[config.mk]
export PLATFORM = ihp-sg13g2
export DESIGN_NAME = mult_sched_flat
export DESIGN_NICKNAME = d
export VERILOG_FILES = /design/src/rtl/mult_sched_pkg.sv /design/src/rtl/mult_sched_if.sv /design/src/rtl/mult_step.sv /design/src/rtl/mult_sched.sv /design/src/flat_wrapper.sv
export SDC_FILE = /design/constraint.sdc
export NUM_CORES = 1
export LEC_CHECK = 0
export ABC_AREA = 0
export ABC_CLOCK_PERIOD_IN_PS = 3850
export BUFFER_PORTS_ARGS = -buffer_cell sg13g2_buf_2
export CAP_MARGIN = 20
export CORE_ASPECT_RATIO = 1.25
export CORE_MARGIN = 25
export CORE_UTILIZATION = 38
export DETAILED_ROUTE_END_ITERATION = 6
export GPL_TIMING_DRIVEN = 1
export HOLD_SLACK_MARGIN = 0.12
export PLACE_DENSITY_LB_ADDON = 0.3
export SLEW_MARGIN = 15
export SYNTH_ARGS = -nofsm -noshare
export SYNTH_HDL_FRONTEND = slang
export SYNTH_SLANG_ARGS = --single-unit
[constraint.sdc]
create_clock -name clk -period 3.85 [get_ports clk]
set_input_delay 0.5775 -clock clk [delete_from_list [all_inputs] [get_ports clk]]
set_output_delay 0.5775 -clock clk [all_outputs]
set_load 0.05 [all_outputs]
[src/rtl/mult_sched_pkg.sv]
// Shared types and defaults for the
// two-requester shift-add multiplier.
package mult_sched_pkg;

  localparam int WIDTH_DEF = 8;

  typedef enum logic [1:0] {
    IDLE = 2'd0,
    STEP = 2'd1,
    DONE = 2'd2
  } state_t;

endpackage

[src/rtl/mult_sched_if.sv]
// Request/ack and operand bundle between
// the two requesters and mult_sched.
interface mult_sched_if
  import mult_sched_pkg::*;
#(
  parameter int WIDTH = WIDTH_DEF
);

  logic               req0;
  logic               req1;
  logic [WIDTH-1:0]   a0;
  logic [WIDTH-1:0]   b0;
  logic [WIDTH-1:0]   a1;
  logic [WIDTH-1:0]   b1;
  logic               ack0;
  logic               ack1;
  logic               grant;
  logic               busy;
  logic [2*WIDTH-1:0] product;

  modport master (
    output req0, req1,
    output a0, b0, a1, b1,
    input  ack0, ack1,
    input  grant, busy, product
  );

  modport slave (
    input  req0, req1,
    input  a0, b0, a1, b1,
    output ack0, ack1,
    output grant, busy, product
  );

endinterface

[src/rtl/mult_step.sv]
// One add-and-shift step of the
// unsigned multiplier.
module mult_step
  import mult_sched_pkg::*;
#(
  parameter int WIDTH = WIDTH_DEF,
  parameter int CW    = $clog2(WIDTH)
) (
  input  logic [2*WIDTH-1:0] i_acc,
  input  logic [WIDTH-1:0]   i_mcand,
  input  logic               i_bit,
  input  logic [CW-1:0]      i_cnt,
  output logic [2*WIDTH-1:0] o_acc
);

  logic [2*WIDTH-1:0] w_term;

  assign w_term = {{WIDTH{1'b0}}, i_mcand} << i_cnt;
  assign o_acc  = i_bit ? i_acc + w_term : i_acc;

endmodule

[src/rtl/mult_sched.sv]
// Round-robin arbiter in front of a
// WIDTH-cycle shift-add multiplier.
module mult_sched
  import mult_sched_pkg::*;
#(
  parameter int WIDTH = WIDTH_DEF
) (
  input  logic        clk,
  input  logic        rst_n,
  mult_sched_if.slave bus
);

  localparam int CW = $clog2(WIDTH);

  state_t             r_state;
  state_t             w_next;
  logic [WIDTH-1:0]   r_mcand;
  logic [WIDTH-1:0]   r_mplier;
  logic [2*WIDTH-1:0] r_acc;
  logic [2*WIDTH-1:0] r_product;
  logic [2*WIDTH-1:0] w_acc_next;
  logic [CW-1:0]      r_cnt;
  logic               r_grant;
  logic               r_last;
  logic               w_pick;
  logic               w_start;
  logic               w_last_step;

  // On a tie, the requester not served last wins
  always_comb begin
    w_pick = r_grant;
    unique case (1'b1)
      bus.req0 && bus.req1:  w_pick = ~r_last;
      bus.req0 && !bus.req1: w_pick = 1'b0;
      !bus.req0 && bus.req1: w_pick = 1'b1;
      default:               w_pick = r_grant;
    endcase
  end

  assign w_start = (r_state == IDLE)
                && (bus.req0 || bus.req1);

  assign w_last_step = (r_state == STEP)
                    && (r_cnt == CW'(WIDTH - 1));

  mult_step #(
    .WIDTH (WIDTH),
    .CW    (CW)
  ) u_step (
    .i_acc   (r_acc),
    .i_mcand (r_mcand),
    .i_bit   (r_mplier[r_cnt]),
    .i_cnt   (r_cnt),
    .o_acc   (w_acc_next)
  );

  always_comb begin
    w_next = r_state;
    unique case (r_state)
      IDLE:    if (w_start) w_next = STEP;
      STEP:    if (w_last_step) w_next = DONE;
      DONE:    w_next = IDLE;
      default: w_next = IDLE;
    endcase
  end

  always_ff @(posedge clk or negedge rst_n) begin
    if (!rst_n) r_state <= IDLE;
    else        r_state <= w_next;
  end

  always_ff @(posedge clk or negedge rst_n) begin
    if (!rst_n) begin
      r_mcand   <= '0;
      r_mplier  <= '0;
      r_acc     <= '0;
      r_product <= '0;
      r_cnt     <= '0;
      r_grant   <= 1'b0;
      r_last    <= 1'b1;
    end else if (w_start) begin
      r_mcand  <= w_pick ? bus.a1 : bus.a0;
      r_mplier <= w_pick ? bus.b1 : bus.b0;
      r_acc    <= '0;
      r_cnt    <= '0;
      r_grant  <= w_pick;
      r_last   <= w_pick;
    end else if (r_state == STEP) begin
      r_acc <= w_acc_next;
      r_cnt <= r_cnt + CW'(1);
      if (w_last_step) r_product <= w_acc_next;
    end
  end

  assign bus.ack0    = (r_state == DONE) && !r_grant;
  assign bus.ack1    = (r_state == DONE) && r_grant;
  assign bus.grant   = r_grant;
  assign bus.busy    = (r_state != IDLE);
  assign bus.product = r_product;

endmodule

[src/flat_wrapper.sv]
// flat-port wrapper written by rule: the top's interface ports become plain ports
module mult_sched_flat import mult_sched_pkg::*;
#(
  parameter int WIDTH = WIDTH_DEF
)
  (clk, rst_n, bus_req0, bus_req1, bus_a0, bus_b0, bus_a1, bus_b1, bus_ack0, bus_ack1, bus_grant, bus_busy, bus_product);
  mult_sched_if #(.WIDTH(WIDTH)) bus_i ();
  input  logic clk;
  input  logic rst_n;
  input wire logic [$bits(bus_i.req0)-1:0] bus_req0;
  input wire logic [$bits(bus_i.req1)-1:0] bus_req1;
  input wire logic [$bits(bus_i.a0)-1:0] bus_a0;
  input wire logic [$bits(bus_i.b0)-1:0] bus_b0;
  input wire logic [$bits(bus_i.a1)-1:0] bus_a1;
  input wire logic [$bits(bus_i.b1)-1:0] bus_b1;
  output wire logic [$bits(bus_i.ack0)-1:0] bus_ack0;
  output wire logic [$bits(bus_i.ack1)-1:0] bus_ack1;
  output wire logic [$bits(bus_i.grant)-1:0] bus_grant;
  output wire logic [$bits(bus_i.busy)-1:0] bus_busy;
  output wire logic [$bits(bus_i.product)-1:0] bus_product;
  assign bus_i.req0 = bus_req0;
  assign bus_i.req1 = bus_req1;
  assign bus_i.a0 = bus_a0;
  assign bus_i.b0 = bus_b0;
  assign bus_i.a1 = bus_a1;
  assign bus_i.b1 = bus_b1;
  assign bus_ack0 = bus_i.ack0;
  assign bus_ack1 = bus_i.ack1;
  assign bus_grant = bus_i.grant;
  assign bus_busy = bus_i.busy;
  assign bus_product = bus_i.product;
  mult_sched #(.WIDTH(WIDTH)) u_core (.clk(clk), .rst_n(rst_n), .bus(bus_i));
endmodule
==> key figures, run 1 <==
Status
  • Outcome: completed

Global route
  • Initial antenna violation count: 0
  • Vias in the first global route: 3751
  • Grt total ovfl: 0
  • Largest net degree at the start of global routing: 9
  • Wire length of the first global-routing pass: 23500 um
  • Overall Global Routing Usage: 0.0550

Worst setup path
  • Crit Path Max Fanout: 8
  • Crit path launch type: register
  • Critical path required time: 3.92 ns
  • Slowest CP cell: o21ai_1
  • CP startpoint: u_core.r_cnt[0]
  • Crit end category: register
  • R2R Setup Slk: 1.08 ns
  • Max incr delay on CP: 0.27 ns
  • Critical Path, Cell by Cell: buf_1 -> mux2_1 -> a22oi_1 -> and3_1 -> a21oi_1 -> a221oi_1 -> o21ai_1 -> a221oi_1 -> nor3_2 -> buf_1 -> a21oi_1 -> nor4_1 -> mux2_1
  • Start of the worst register-to-register path: u_core.r_cnt[0]
  • Kind of critical path: reg -> reg
  • Data arrival, critical path: 2.84 ns

Timing
  • Max-fanout violation count: 0
  • Period minus WS final: 2.77 ns
  • Final Cycle Share: 0.721
  • Max Fclk: 0.360 GHz
  • Final hold violation count: 0
  • Worst Skew: 0.00828 ns
  • Crit path setup slack, layout: 1.08 ns
  • Slew HR: 0.857
  • RSZ-0062 raised after global routing: no
  • Post-route setup TNS: 0 ns
  • Count of pins over their slew limit: 0
  • Worst slew pin tran: 0.357 ns
  • Count of final setup violators: 0

Finish
  • Share of cells above drive strength 1: 0.123
  • Post-layout util: 0.418
  • Final net count: 599
  • Area Growth Syn to Fin: 8.02%
  • Inserted Diodes: 0

Routing
  • Routed wl Metal3: 6200 um
  • Routed length on Metal2: 8060 um
  • Post-route DRC: 0
  • Number of vias per cell: 6.59
  • WL final: 14700 um
  • Vias: 3701
  • Initial DRC count: 198
  • ANT nets after route: 0
  • Metal4 wire len: 406 um
  • WL/cell: 26.1 um
  • DR pass1 iterations: 4

Logic synthesis
  • Number of synthesized register bits: 55
  • Yosys cell types: 35
  • Sequential share of the synthesized area: 0.359
  • Post-synth top area cell: dfrbpq_1
  • Synth area leaders: dfrbpq_1 36%, mux2_1 11%, nand2_1 5.2%
  • Avg Inst Size Synth: 15.1 sq um
  • Syn Nets: 533
  • Top cell type's share of synthesized area: 0.359
  • Cell count after synthesis: 497
  • Cell area after synthesis: 7520 sq um
  • Syn. warnings: 1

Die
  • Row cnt: 41
  • Initial Utilization: 0.387
  • Full die area: 36400 sq um
  • # Taps: 0
  • Core area: 19400 sq um
  • Die width: 176 um
  • Die Span Y: 207 um
  • IO Count: 56

CTS
  • Clk buf depth: 2
  • Worst-Skew Late Latency: 0.18 ns
  • TritonCTS clock tree: built
  • Clock net sink count: 55
  • Hold-fix buffers, CTS: 0
  • H-Tree Depth: 3
  • Post-CTS Resized: 0
  • Setup Fix Bufs, Post-CTS: 0
  • Clock transition at path regs: 0.03 ns
  • Root buf cell: buf_8
  • CTS Buf Count: 9

Hold path
  • Worst hold start: u_core.bus.product[9]
  • HP Class: reg -> reg

Placement
  • Gpl congestion: 0.520
  • Setup WS pre-CTS: 1.13 ns
  • DPL Wire Length: 11800 um
  • Buffers added on ports: 55

Power and ir drop
  • Total Power: 3.37 mW
  • VDD IR-drop max: 4020 uV
  • PwrDens: 415 nW/um^2
  • Leakage power: 737 nW

Run
  • Max-cap violations: 0
-- metrics by stage --
stage | instances | hold slack (ns) | cell area (sq um)
final | 562 | 0.282 | 8120
after global routing | 562 | 0.298 | 8120
after CTS | 562 | 0.286 | 8120
after detailed placement | 552 | 0.276 | 7900
after global placement | 552 | 0.272 | 7900
after floorplan | 497 | 0.297 | 7520
-- per-layer routing --
layer | global-route usage | vias up | part of all wire
Metal1 | - | 1937 | -
Metal5 | 0 | - | 0
Metal3 | 0.0817 | 85 | 0.42
Metal2 | 0.146 | 1679 | 0.55
Metal4 | 0.000124 | 0 | 0.028
-- Yosys cell counts, drive strengths merged --
master / n
dfrbpq: 55
and3: 2
and4: 3
nor2b: 10
inv: 17
nor2: 21
nor3: 16
or4: 5
or3: 4
and2: 14
nand4: 16
nand3b: 7
a22oi: 9
xnor2: 14
a221oi: 6
nand3: 30
or2: 8
mux2: 45
buf: 47
xor2: 9
a21o: 18
nand2: 54
nand2b: 6
nor4: 7
o21ai: 42
a21oi: 26
mux4: 6
-- cells by family (layout without fill, tap and decap cells) --
| kind of cell | after synthesis | in the layout | synth area share |
|---|---|---|---|
| compound gates | 101 | 101 | 0.138 |
| xor+xnor | 23 | 23 | 0.0444 |
| buf+inv | 64 | 129 | 0.0729 |
| flops | 55 | 55 | 0.359 |
| mux | 51 | 51 | 0.139 |
| simple gates | 203 | 203 | 0.247 |
-- critical path, delay by kind of cell, from the launching register on --
| family | cells | cell delay [ns] |
|---|---|---|
| AOI/OAI and AO/OA | 6 | 1.10 |
| buffers and inverters | 2 | 0.42 |
| DFF | 1 | 0.23 |
| muxes | 2 | 0.45 |
| and+or+nand+nor | 3 | 0.45 |
-- cells in the final DEF (no fill, tap or decap), types with 2 or more instances in the layout --
master	n
nand2_1	54
inv_1	18
nor3_2	2
nand2b_1	6
or4_1	5
a22oi_1	9
nor2b_1	10
mux4_1	6
buf_1	47
a21oi_1	25
xor2_1	9
or3_1	4
dfrbpq_1	55
nand4_1	16
nor3_1	14
nand3b_1	7
o21ai_1	42
a21o_1	18
mux2_1	44
nor2_1	20
or2_1	8
xnor2_1	14
and4_1	3
nand3_1	30
a221oi_1	6
buf_8	9
nor4_1	7
and2_1	14
buf_2	55
and3_1	2
-- layout make-up --
cell class	count	area, sq um
fill	1237	11300
timing repair buffer	102	840
sequential	55	2690
multi-input combinational	378	4270
clock buffer	9	212
clock inverter	1	5.44
inverter	17	92.5
-- flip-flops by register name, summed over array words and instances (netlist names) --
signal	flops
u_core.bus.product	16
u_core.r_mplier	8
u_core.r_mcand	8
u_core.r_state	2
u_core.bus.grant	1
u_core.r_last	1
u_core.r_acc	16
u_core.r_cnt	3
-- worst paths after layout --
path,to,depth (start not counted)
max,u_core.r_acc[15],13
min,u_core.bus.product[9],2
max reg2reg,u_core.r_acc[15],13
min reg2reg,u_core.bus.product[9],2
max in group asynchronous,u_core.r_mcand[2],5
min in group asynchronous,u_core.r_acc[15],1
-- power by group --
group          total (mW)  internal, mW  switching, mW
sequential           1.26          1.12          0.135
clock               0.317         0.173          0.143
combinational        1.80         0.746           1.05
total                3.37          2.04           1.33
Power figures use the tool's default switching activity.
==> run 2: changes to the inputs <==
--- a/config.mk
+++ b/config.mk
@@ -6,7 +6,7 @@
 export NUM_CORES = 1
 export LEC_CHECK = 0
 export ABC_AREA = 0
-export ABC_CLOCK_PERIOD_IN_PS = 3850
+export ABC_CLOCK_PERIOD_IN_PS = 2670
 export BUFFER_PORTS_ARGS = -buffer_cell sg13g2_buf_2
 export CAP_MARGIN = 20
 export CORE_ASPECT_RATIO = 1.25
==> constraint.sdc (replaced) <==
create_clock -name clk -period 2.67 [get_ports clk]
set_input_delay 0.4005 -clock clk [delete_from_list [all_inputs] [get_ports clk]]
set_output_delay 0.4005 -clock clk [all_outputs]
set_load 0.05 [all_outputs]
==> run 2 against run 1 <==
Via count down 0.70%. Sequential share of layout area down 0.15 points. Cell count up 0.71%. Highest routed layer unchanged. Design area up 0.45%. Non-clock buffer count up 4. Combinational power up 44%. Critical path depth down 1.
==> key figures, run 2 (synthesized netlist as in run 1, its figures left out) <==
Status
  • Outcome: completed

Global route
  • Largest net degree at the start of global routing: 9 (unchanged)
  • Overall Global Routing Usage: 0.0547 (-0.000270)
  • Wire length of the first global-routing pass: 23100 um (-1.7%)
  • Initial antenna violation count: 0 (unchanged)
  • Grt total ovfl: 0 (unchanged)
  • Vias in the first global route: 3651 (-2.7%)

Power and ir drop
  • Total Power: 4.87 mW (+45%)
  • Leakage power: 736 nW (about the same)
  • Flop pwr share: 0.374 (about the same)
  • PwrDens: 597 nW/um^2 (+44%)
  • VDD IR-drop max: 5720 uV (+42%)
  • Sw Pwr: 1.91 mW (+44%)
  • Int Power: 2.96 mW (+45%)
  • Sw Share: 0.392 (-0.00262)
  • Combinational group share of total power: 0.534 (about the same)
  • Clock network fraction of design power: 0.092 (-0.002)

Routing
  • Initial DRC count: 165 (-17%)
  • ANT nets after route: 0 (unchanged)
  • Vias: 3675 (-0.70%)
  • WL/cell: 26.2 um (+0.25%)
  • Metal4 wire len: 438 um (+7.9%)
  • DR pass1 iterations: 4 (unchanged)
  • WL final: 14800 um (+0.96%)
  • Routed wl Metal3: 6070 um (-2.1%)
  • Post-route DRC: 0 (unchanged)
  • Number of vias per cell: 6.49 (-1.4%)
  • Routed length on Metal2: 8300 um (+3.0%)

Worst setup path
  • Kind of critical path: reg -> reg
  • Critical Path, Cell by Cell: buf_2 -> mux2_1 -> nor3_1 -> or3_1 -> a21oi_1 -> a221oi_1 -> o21ai_1 -> a221oi_1 -> nor3_2 -> a21oi_1 -> nor4_1 -> mux2_1
  • R2R Setup Slk: 0.20 ns (-0.88 ns)
  • Crit Path Max Fanout: 8 (unchanged)
  • Max incr delay on CP: 0.31 ns (+0.04 ns)
  • Data arrival, critical path: 2.53 ns (-0.31 ns)
  • R2r worst-path depth: 12 (-1)
  • CP startpoint: u_core.r_cnt[0]
  • Slowest CP cell: dfrbpq_1
  • RR Endpoint: u_core.r_acc[15]
  • Setup crit end: u_core.r_acc[15]
  • Critical path required time: 2.73 ns (-1.19 ns)
  • Crit path launch type: register
  • Crit end category: register
  • Start of the worst register-to-register path: u_core.r_cnt[0]

Finish
  • Area Growth Syn to Fin: 8.50%
  • Multi-input logic area: 4270 sq um (unchanged)
  • Share of cells above drive strength 1: 0.129 (+0.00620)
  • Final net count: 603 (+0.67%)
  • Commonest non-fill, non-tap cell in the layout: buf_2
  • Most frequent cells in the layout: 59 x buf_2, 55 x dfrbpq_1, 54 x nand2_1
  • Reg area: 2690 sq um (unchanged)
  • Inserted Diodes: 0 (unchanged)
  • FILL cells: 1241 (+0.32%)

Die
  • Full die area: 36400 sq um (unchanged)
  • Row cnt: 41 (unchanged)
  • Die width: 176 um (unchanged)
  • IO Count: 56 (unchanged)
  • Initial Utilization: 0.387 (unchanged)
  • Core area: 19400 sq um (unchanged)
  • # Taps: 0 (unchanged)
  • Die Span Y: 207 um (unchanged)

Timing
  • Max-fanout violation count: 0 (unchanged)
  • Count of pins over their slew limit: 0 (unchanged)
  • Worst slew pin tran: 0.394 ns (+0.0367 ns)
  • Final Cycle Share: 0.926 (+0.205)
  • Period minus WS final: 2.47 ns (-0.303 ns)
  • Worst Skew: 0.00494 ns (-0.00334 ns)
  • Post-route setup TNS: 0 ns (unchanged)
  • Slew HR: 0.843 (-0.0146)
  • Max Fclk: 0.405 GHz (+12%)
  • Count of final setup violators: 0 (unchanged)
  • Final hold violation count: 0 (unchanged)
  • RSZ-0062 raised after global routing: no

CTS
  • CTS Buf Count: 9 (unchanged)
  • H-Tree Depth: 3 (unchanged)
  • Clk buf depth: 2 (unchanged)
  • Hold-fix buffers, CTS: 0 (unchanged)
  • Clock transition at path regs: 0.03 ns (about the same)
  • TritonCTS clock tree: built
  • Clock net sink count: 55 (unchanged)
  • Worst-Skew Late Latency: 0.18 ns (about the same)
  • Root buf cell: buf_8

Placement
  • DPL Wire Length: 12000 um (+1.9%)
  • Buffers added on ports: 55 (unchanged)
  • Gpl congestion: 0.523 (+0.60%)

Run
  • Max-cap violations: 0 (unchanged)

Hold path
  • HP Class: reg -> reg
-- run 2: changes by cell type in the layout (fill, tap and decap cells not counted) --
cell | previous run | this run
buf_2 | 55 | 59
-- run 2: power groups by stage --
| stage | logic (mW) | clock network [mW] | registers (mW) |
|---|---|---|---|
| global placement | 2.53 | 0 | 1.83 |
| floorplan | 2.01 | 0 | 1.90 |
| detailed placement | 2.59 | 0 | 1.84 |
| global route | 2.87 | 0.486 | 1.86 |
| CTS | 2.60 | 0.458 | 1.83 |
| finish | 2.60 | 0.446 | 1.82 |
-- run 2: stage by stage --
step           worst slack [ns]  hold slack [ns]  std cells   util  instance area [sq um]
2_1_floorplan             0.520            0.297        497      -                   7520
3_3_place_gp              0.313            0.271        555  0.408                   7930
3_5_place_dp              0.219            0.275        555  0.408                   7930
4_1_cts                   0.210            0.285        565  0.420                   8150
5_1_grt                  0.0126            0.300        566  0.420                   8150
6_report                  0.199            0.281        566  0.420                   8150
-- run 2: layout make-up --
type | count | area share
multi-input combinational | 378 | 0.524
inverter | 17 | 0.0113
clock buffer | 9 | 0.0260
timing repair buffer | 106 | 0.107
sequential | 55 | 0.330
clock inverter | 1 | 0.000668
-- run 2: worst min path at each step --
| stage | startpoint | endpoint | slack [ns] | cells after the start |
|---|---|---|---|---|
| 4_1_cts | u_core.bus.product[9] | u_core.bus.product[9] | 0.28 | 2 |
| 3_5_place_dp | u_core.bus.product[9] | u_core.bus.product[9] | 0.28 | 2 |
| 5_1_grt | u_core.bus.product[12] | u_core.bus.product[12] | 0.30 | 2 |
| 3_3_place_gp | u_core.bus.product[9] | u_core.bus.product[9] | 0.27 | 2 |
| 2_1_floorplan | u_core.r_last | u_core.r_last | 0.30 | 1 |
| 6_report | u_core.bus.product[9] | u_core.bus.product[9] | 0.28 | 2 |
-- run 2: timing repair --
action	4_1_cts	5_1_grt
resized for setup	0	0
setup endpoints to repair	0	2
setup buffers	0	1
-- run 2: routing by layer --
| metal | vias up | track usage | share of wire |
|---|---|---|---|
| Metal2 | 1647 | 0.144 | 0.56 |
| Metal1 | 1947 | - | - |
| Metal3 | 81 | 0.0806 | 0.41 |
| Metal4 | 0 | 0.00198 | 0.030 |
| Metal5 | - | 0 | 0 |
-- run 2: worst max-delay path, delay by kind of cell (launching register included) --
kind	cells	cell delay [ns]
AO/OA/AOI/OAI	5	0.91
AND/OR/NAND/NOR	4	0.61
multiplexers	2	0.34
flip-flops	1	0.31
buffers and inverters	1	0.18
==> run 3: changes to the inputs <==
--- a/config.mk
+++ b/config.mk
@@ -15,6 +15,7 @@
 export DETAILED_ROUTE_END_ITERATION = 6
 export GPL_TIMING_DRIVEN = 1
 export HOLD_SLACK_MARGIN = 0.12
+export MAX_ROUTING_LAYER = Metal4
 export PLACE_DENSITY_LB_ADDON = 0.3
 export SLEW_MARGIN = 15
 export SYNTH_ARGS = -nofsm -noshare
==> run 3 against run 2 <==
Sequential share of layout area is the same. Clock power is essentially flat. Routed wire length shrank 0.26%. Sequential cell count is the same. Register-to-register slack gained 0.04 ns. Total power is essentially flat. Cell count is the same. Clock skew is essentially flat. Global-route usage grew 2.1 points. Worst setup slack gained 0.037 ns. Critical path type unchanged. Highest routed layer unchanged.
==> key figures, run 3 (synthesized netlist as in run 1, its figures left out) <==
Status
  • Outcome: completed

Placement
  • Gpl congestion: 0.648 (+24%)
  • Placed Cells: 555 (unchanged)
  • DPL Wire Length: 12000 um (unchanged)
  • Setup WS pre-CTS: 0.219 ns (unchanged)
  • Buffers added on ports: 55 (unchanged)

Power and ir drop
  • VDD IR-drop max: 5740 uV (+0.31%)
  • PwrDens: 597 nW/um^2 (about the same)
  • Sw Pwr: 1.90 mW (about the same)
  • Int Power: 2.96 mW (about the same)
  • Sw Share: 0.391 (about the same)
  • Clock network fraction of design power: 0.092 (about the same)
  • Flop pwr share: 0.374 (about the same)
  • Combinational group share of total power: 0.534 (about the same)
  • Leakage power: 736 nW (unchanged)

Finish
  • Reg area: 2690 sq um (unchanged)
  • FILL cells: 1241 (unchanged)
  • Inserted Diodes: 0 (unchanged)
  • Area Growth Syn to Fin: 8.50% (unchanged)
  • Most frequent cells in the layout: 59 x buf_2, 55 x dfrbpq_1, 54 x nand2_1
  • Non-filler cells, final: 566 (unchanged)
  • Commonest non-fill, non-tap cell in the layout: buf_2
  • Share of cells above drive strength 1: 0.129 (unchanged)
  • Final net count: 603 (unchanged)
  • Multi-input logic area: 4270 sq um (unchanged)

CTS
  • Hold-fix buffers, CTS: 0 (unchanged)
  • H-Tree Depth: 3 (unchanged)
  • Worst-Skew Late Latency: 0.18 ns (about the same)
  • Root buf cell: buf_8
  • CTS Buf Count: 9 (unchanged)
  • Clock net sink count: 55 (unchanged)
  • TritonCTS clock tree: built
  • Post-CTS Resized: 0 (unchanged)
  • Setup Fix Bufs, Post-CTS: 0 (unchanged)
  • Clock transition at path regs: 0.03 ns (about the same)
  • Clk buf depth: 2 (unchanged)

Routing
  • Routed length on Metal2: 8200 um (-1.2%)
  • WL final: 14800 um (-0.26%)
  • Initial DRC count: 180 (+9.1%)
  • ANT nets after route: 0 (unchanged)
  • Number of vias per cell: 6.53 (+0.63%)
  • Post-route DRC: 0 (unchanged)
  • Routed wl Metal3: 6070 um (+0.12%)
  • DR pass1 iterations: 4 (unchanged)
  • WL/cell: 26.1 um (-0.26%)
  • Metal4 wire len: 490 um (+12%)
  • Vias: 3698 (+0.63%)

Die
  • Initial Utilization: 0.387 (unchanged)
  • Core area: 19400 sq um (unchanged)
  • Die Span Y: 207 um (unchanged)
  • Full die area: 36400 sq um (unchanged)
  • Row cnt: 41 (unchanged)
  • IO Count: 56 (unchanged)
  • # Taps: 0 (unchanged)
  • Die width: 176 um (unchanged)

Timing
  • Final hold violation count: 0 (unchanged)
  • Period minus WS final: 2.43 ns (-0.0373 ns)
  • Worst Skew: 0.00485 ns (-0.0000900 ns)
  • Final Cycle Share: 0.912 (-0.0140)
  • Slew HR: 0.842 (-0.00130)
  • Crit path setup slack, layout: 0.236 ns (+0.0373 ns)
  • Worst slew pin tran: 0.397 ns (+0.00325 ns)
  • Count of pins over their slew limit: 0 (unchanged)
  • Post-route setup TNS: 0 ns (unchanged)
  • Final hold slack: 0.281 ns (-0.000110 ns)
  • Count of final setup violators: 0 (unchanged)
  • Max-fanout violation count: 0 (unchanged)
  • Max Fclk: 0.411 GHz (+1.5%)
  • RSZ-0062 raised after global routing: no

Hold path
  • HP Class: reg -> reg
  • Worst hold start: u_core.bus.product[12]

Worst setup path
  • CP startpoint: u_core.r_cnt[0]
  • Slowest CP cell: dfrbpq_1
  • Crit Path Max Fanout: 8 (unchanged)
  • Data arrival, critical path: 2.49 ns (-0.04 ns)
  • Crit path max-delay family: compound AO/OA/AOI/OAI gates
  • Crit end category: register
  • Max incr delay on CP: 0.31 ns (about the same)
  • Critical path required time: 2.73 ns (about the same)
  • Buf+Inv Stages, Crit Path: 1 (unchanged)
  • Crit path launch type: register
  • Kind of critical path: reg -> reg
  • Start of the worst register-to-register path: u_core.r_cnt[0]
  • Critical Path, Cell by Cell: buf_2 -> mux2_1 -> nor3_1 -> or3_1 -> a21oi_1 -> a221oi_1 -> o21ai_1 -> a221oi_1 -> nor3_2 -> nor2_2 -> nor4_1 -> mux2_1

Run
  • Max-cap violations: 0 (unchanged)

Global route
  • Largest net degree at the start of global routing: 9 (unchanged)
  • Vias in the first global route: 3668 (+0.47%)
  • Wire length of the first global-routing pass: 23100 um (about the same)
  • Overall Global Routing Usage: 0.0759 (+0.0212)
  • Initial antenna violation count: 0 (unchanged)
  • Grt total ovfl: 0 (unchanged)
[run 3: cell counts in the layout (fill, tap and decap cells not counted)]
No cell type changed its count.
[run 3: worst paths after layout]
path	endpoint	slack [ns]	cells past startpoint
setup / recovery	u_core.r_acc[15]	0.24	12
hold / removal	u_core.bus.product[12]	0.28	2
setup reg to reg	u_core.r_acc[15]	0.24	12
hold reg to reg	u_core.bus.product[12]	0.28	2
max in group asynchronous	u_core.r_acc[4]	1.64	3
min in group asynchronous	u_core.bus.product[15]	0.47	1
[run 3: area by class of cell]
| class | instances | area share |
|---|---|---|
| flip-flops and latches | 55 | 0.330 |
| clock buffers | 9 | 0.0260 |
| clock inverters | 1 | 0.000668 |
| inverters | 17 | 0.0113 |
| multi-input cells | 378 | 0.524 |
| repair buffers | 106 | 0.107 |
[run 3: tightest hold or removal path, delay by kind of cell (launching register included)]
family / cells / cell delay (ns)
flops: 1 / 0.17
simple gates: 1 / 0.04
compound gates: 1 / 0.04
[run 3: through the flow]
| stage | power [mW] | area, sq um | util |
|---|---|---|---|
| detailed placement | 4.43 | 7930 | 0.408 |
| floorplan | 3.91 | 7520 | - |
| global route | 5.22 | 8150 | 0.420 |
| finish | 4.87 | 8150 | 0.420 |
| global placement | 4.36 | 7930 | 0.408 |
| CTS | 4.88 | 8150 | 0.420 |
[run 3: routing by layer]
layer	global-route usage	part of all wire	up-vias
Metal5	-	0	-
Metal2	0.144	0.56	1672
Metal4	0.00198	0.033	0
Metal1	-	-	1945
Metal3	0.0804	0.41	81
[run 3: power by group through the flow]
stage / logic, mW / clock network [mW] / registers, mW
6_report: 2.60 / 0.446 / 1.82
5_1_grt: 2.87 / 0.484 / 1.86
4_1_cts: 2.60 / 0.458 / 1.83
3_5_place_dp: 2.59 / 0 / 1.84
3_3_place_gp: 2.53 / 0 / 1.83
2_1_floorplan: 2.01 / 0 / 1.90
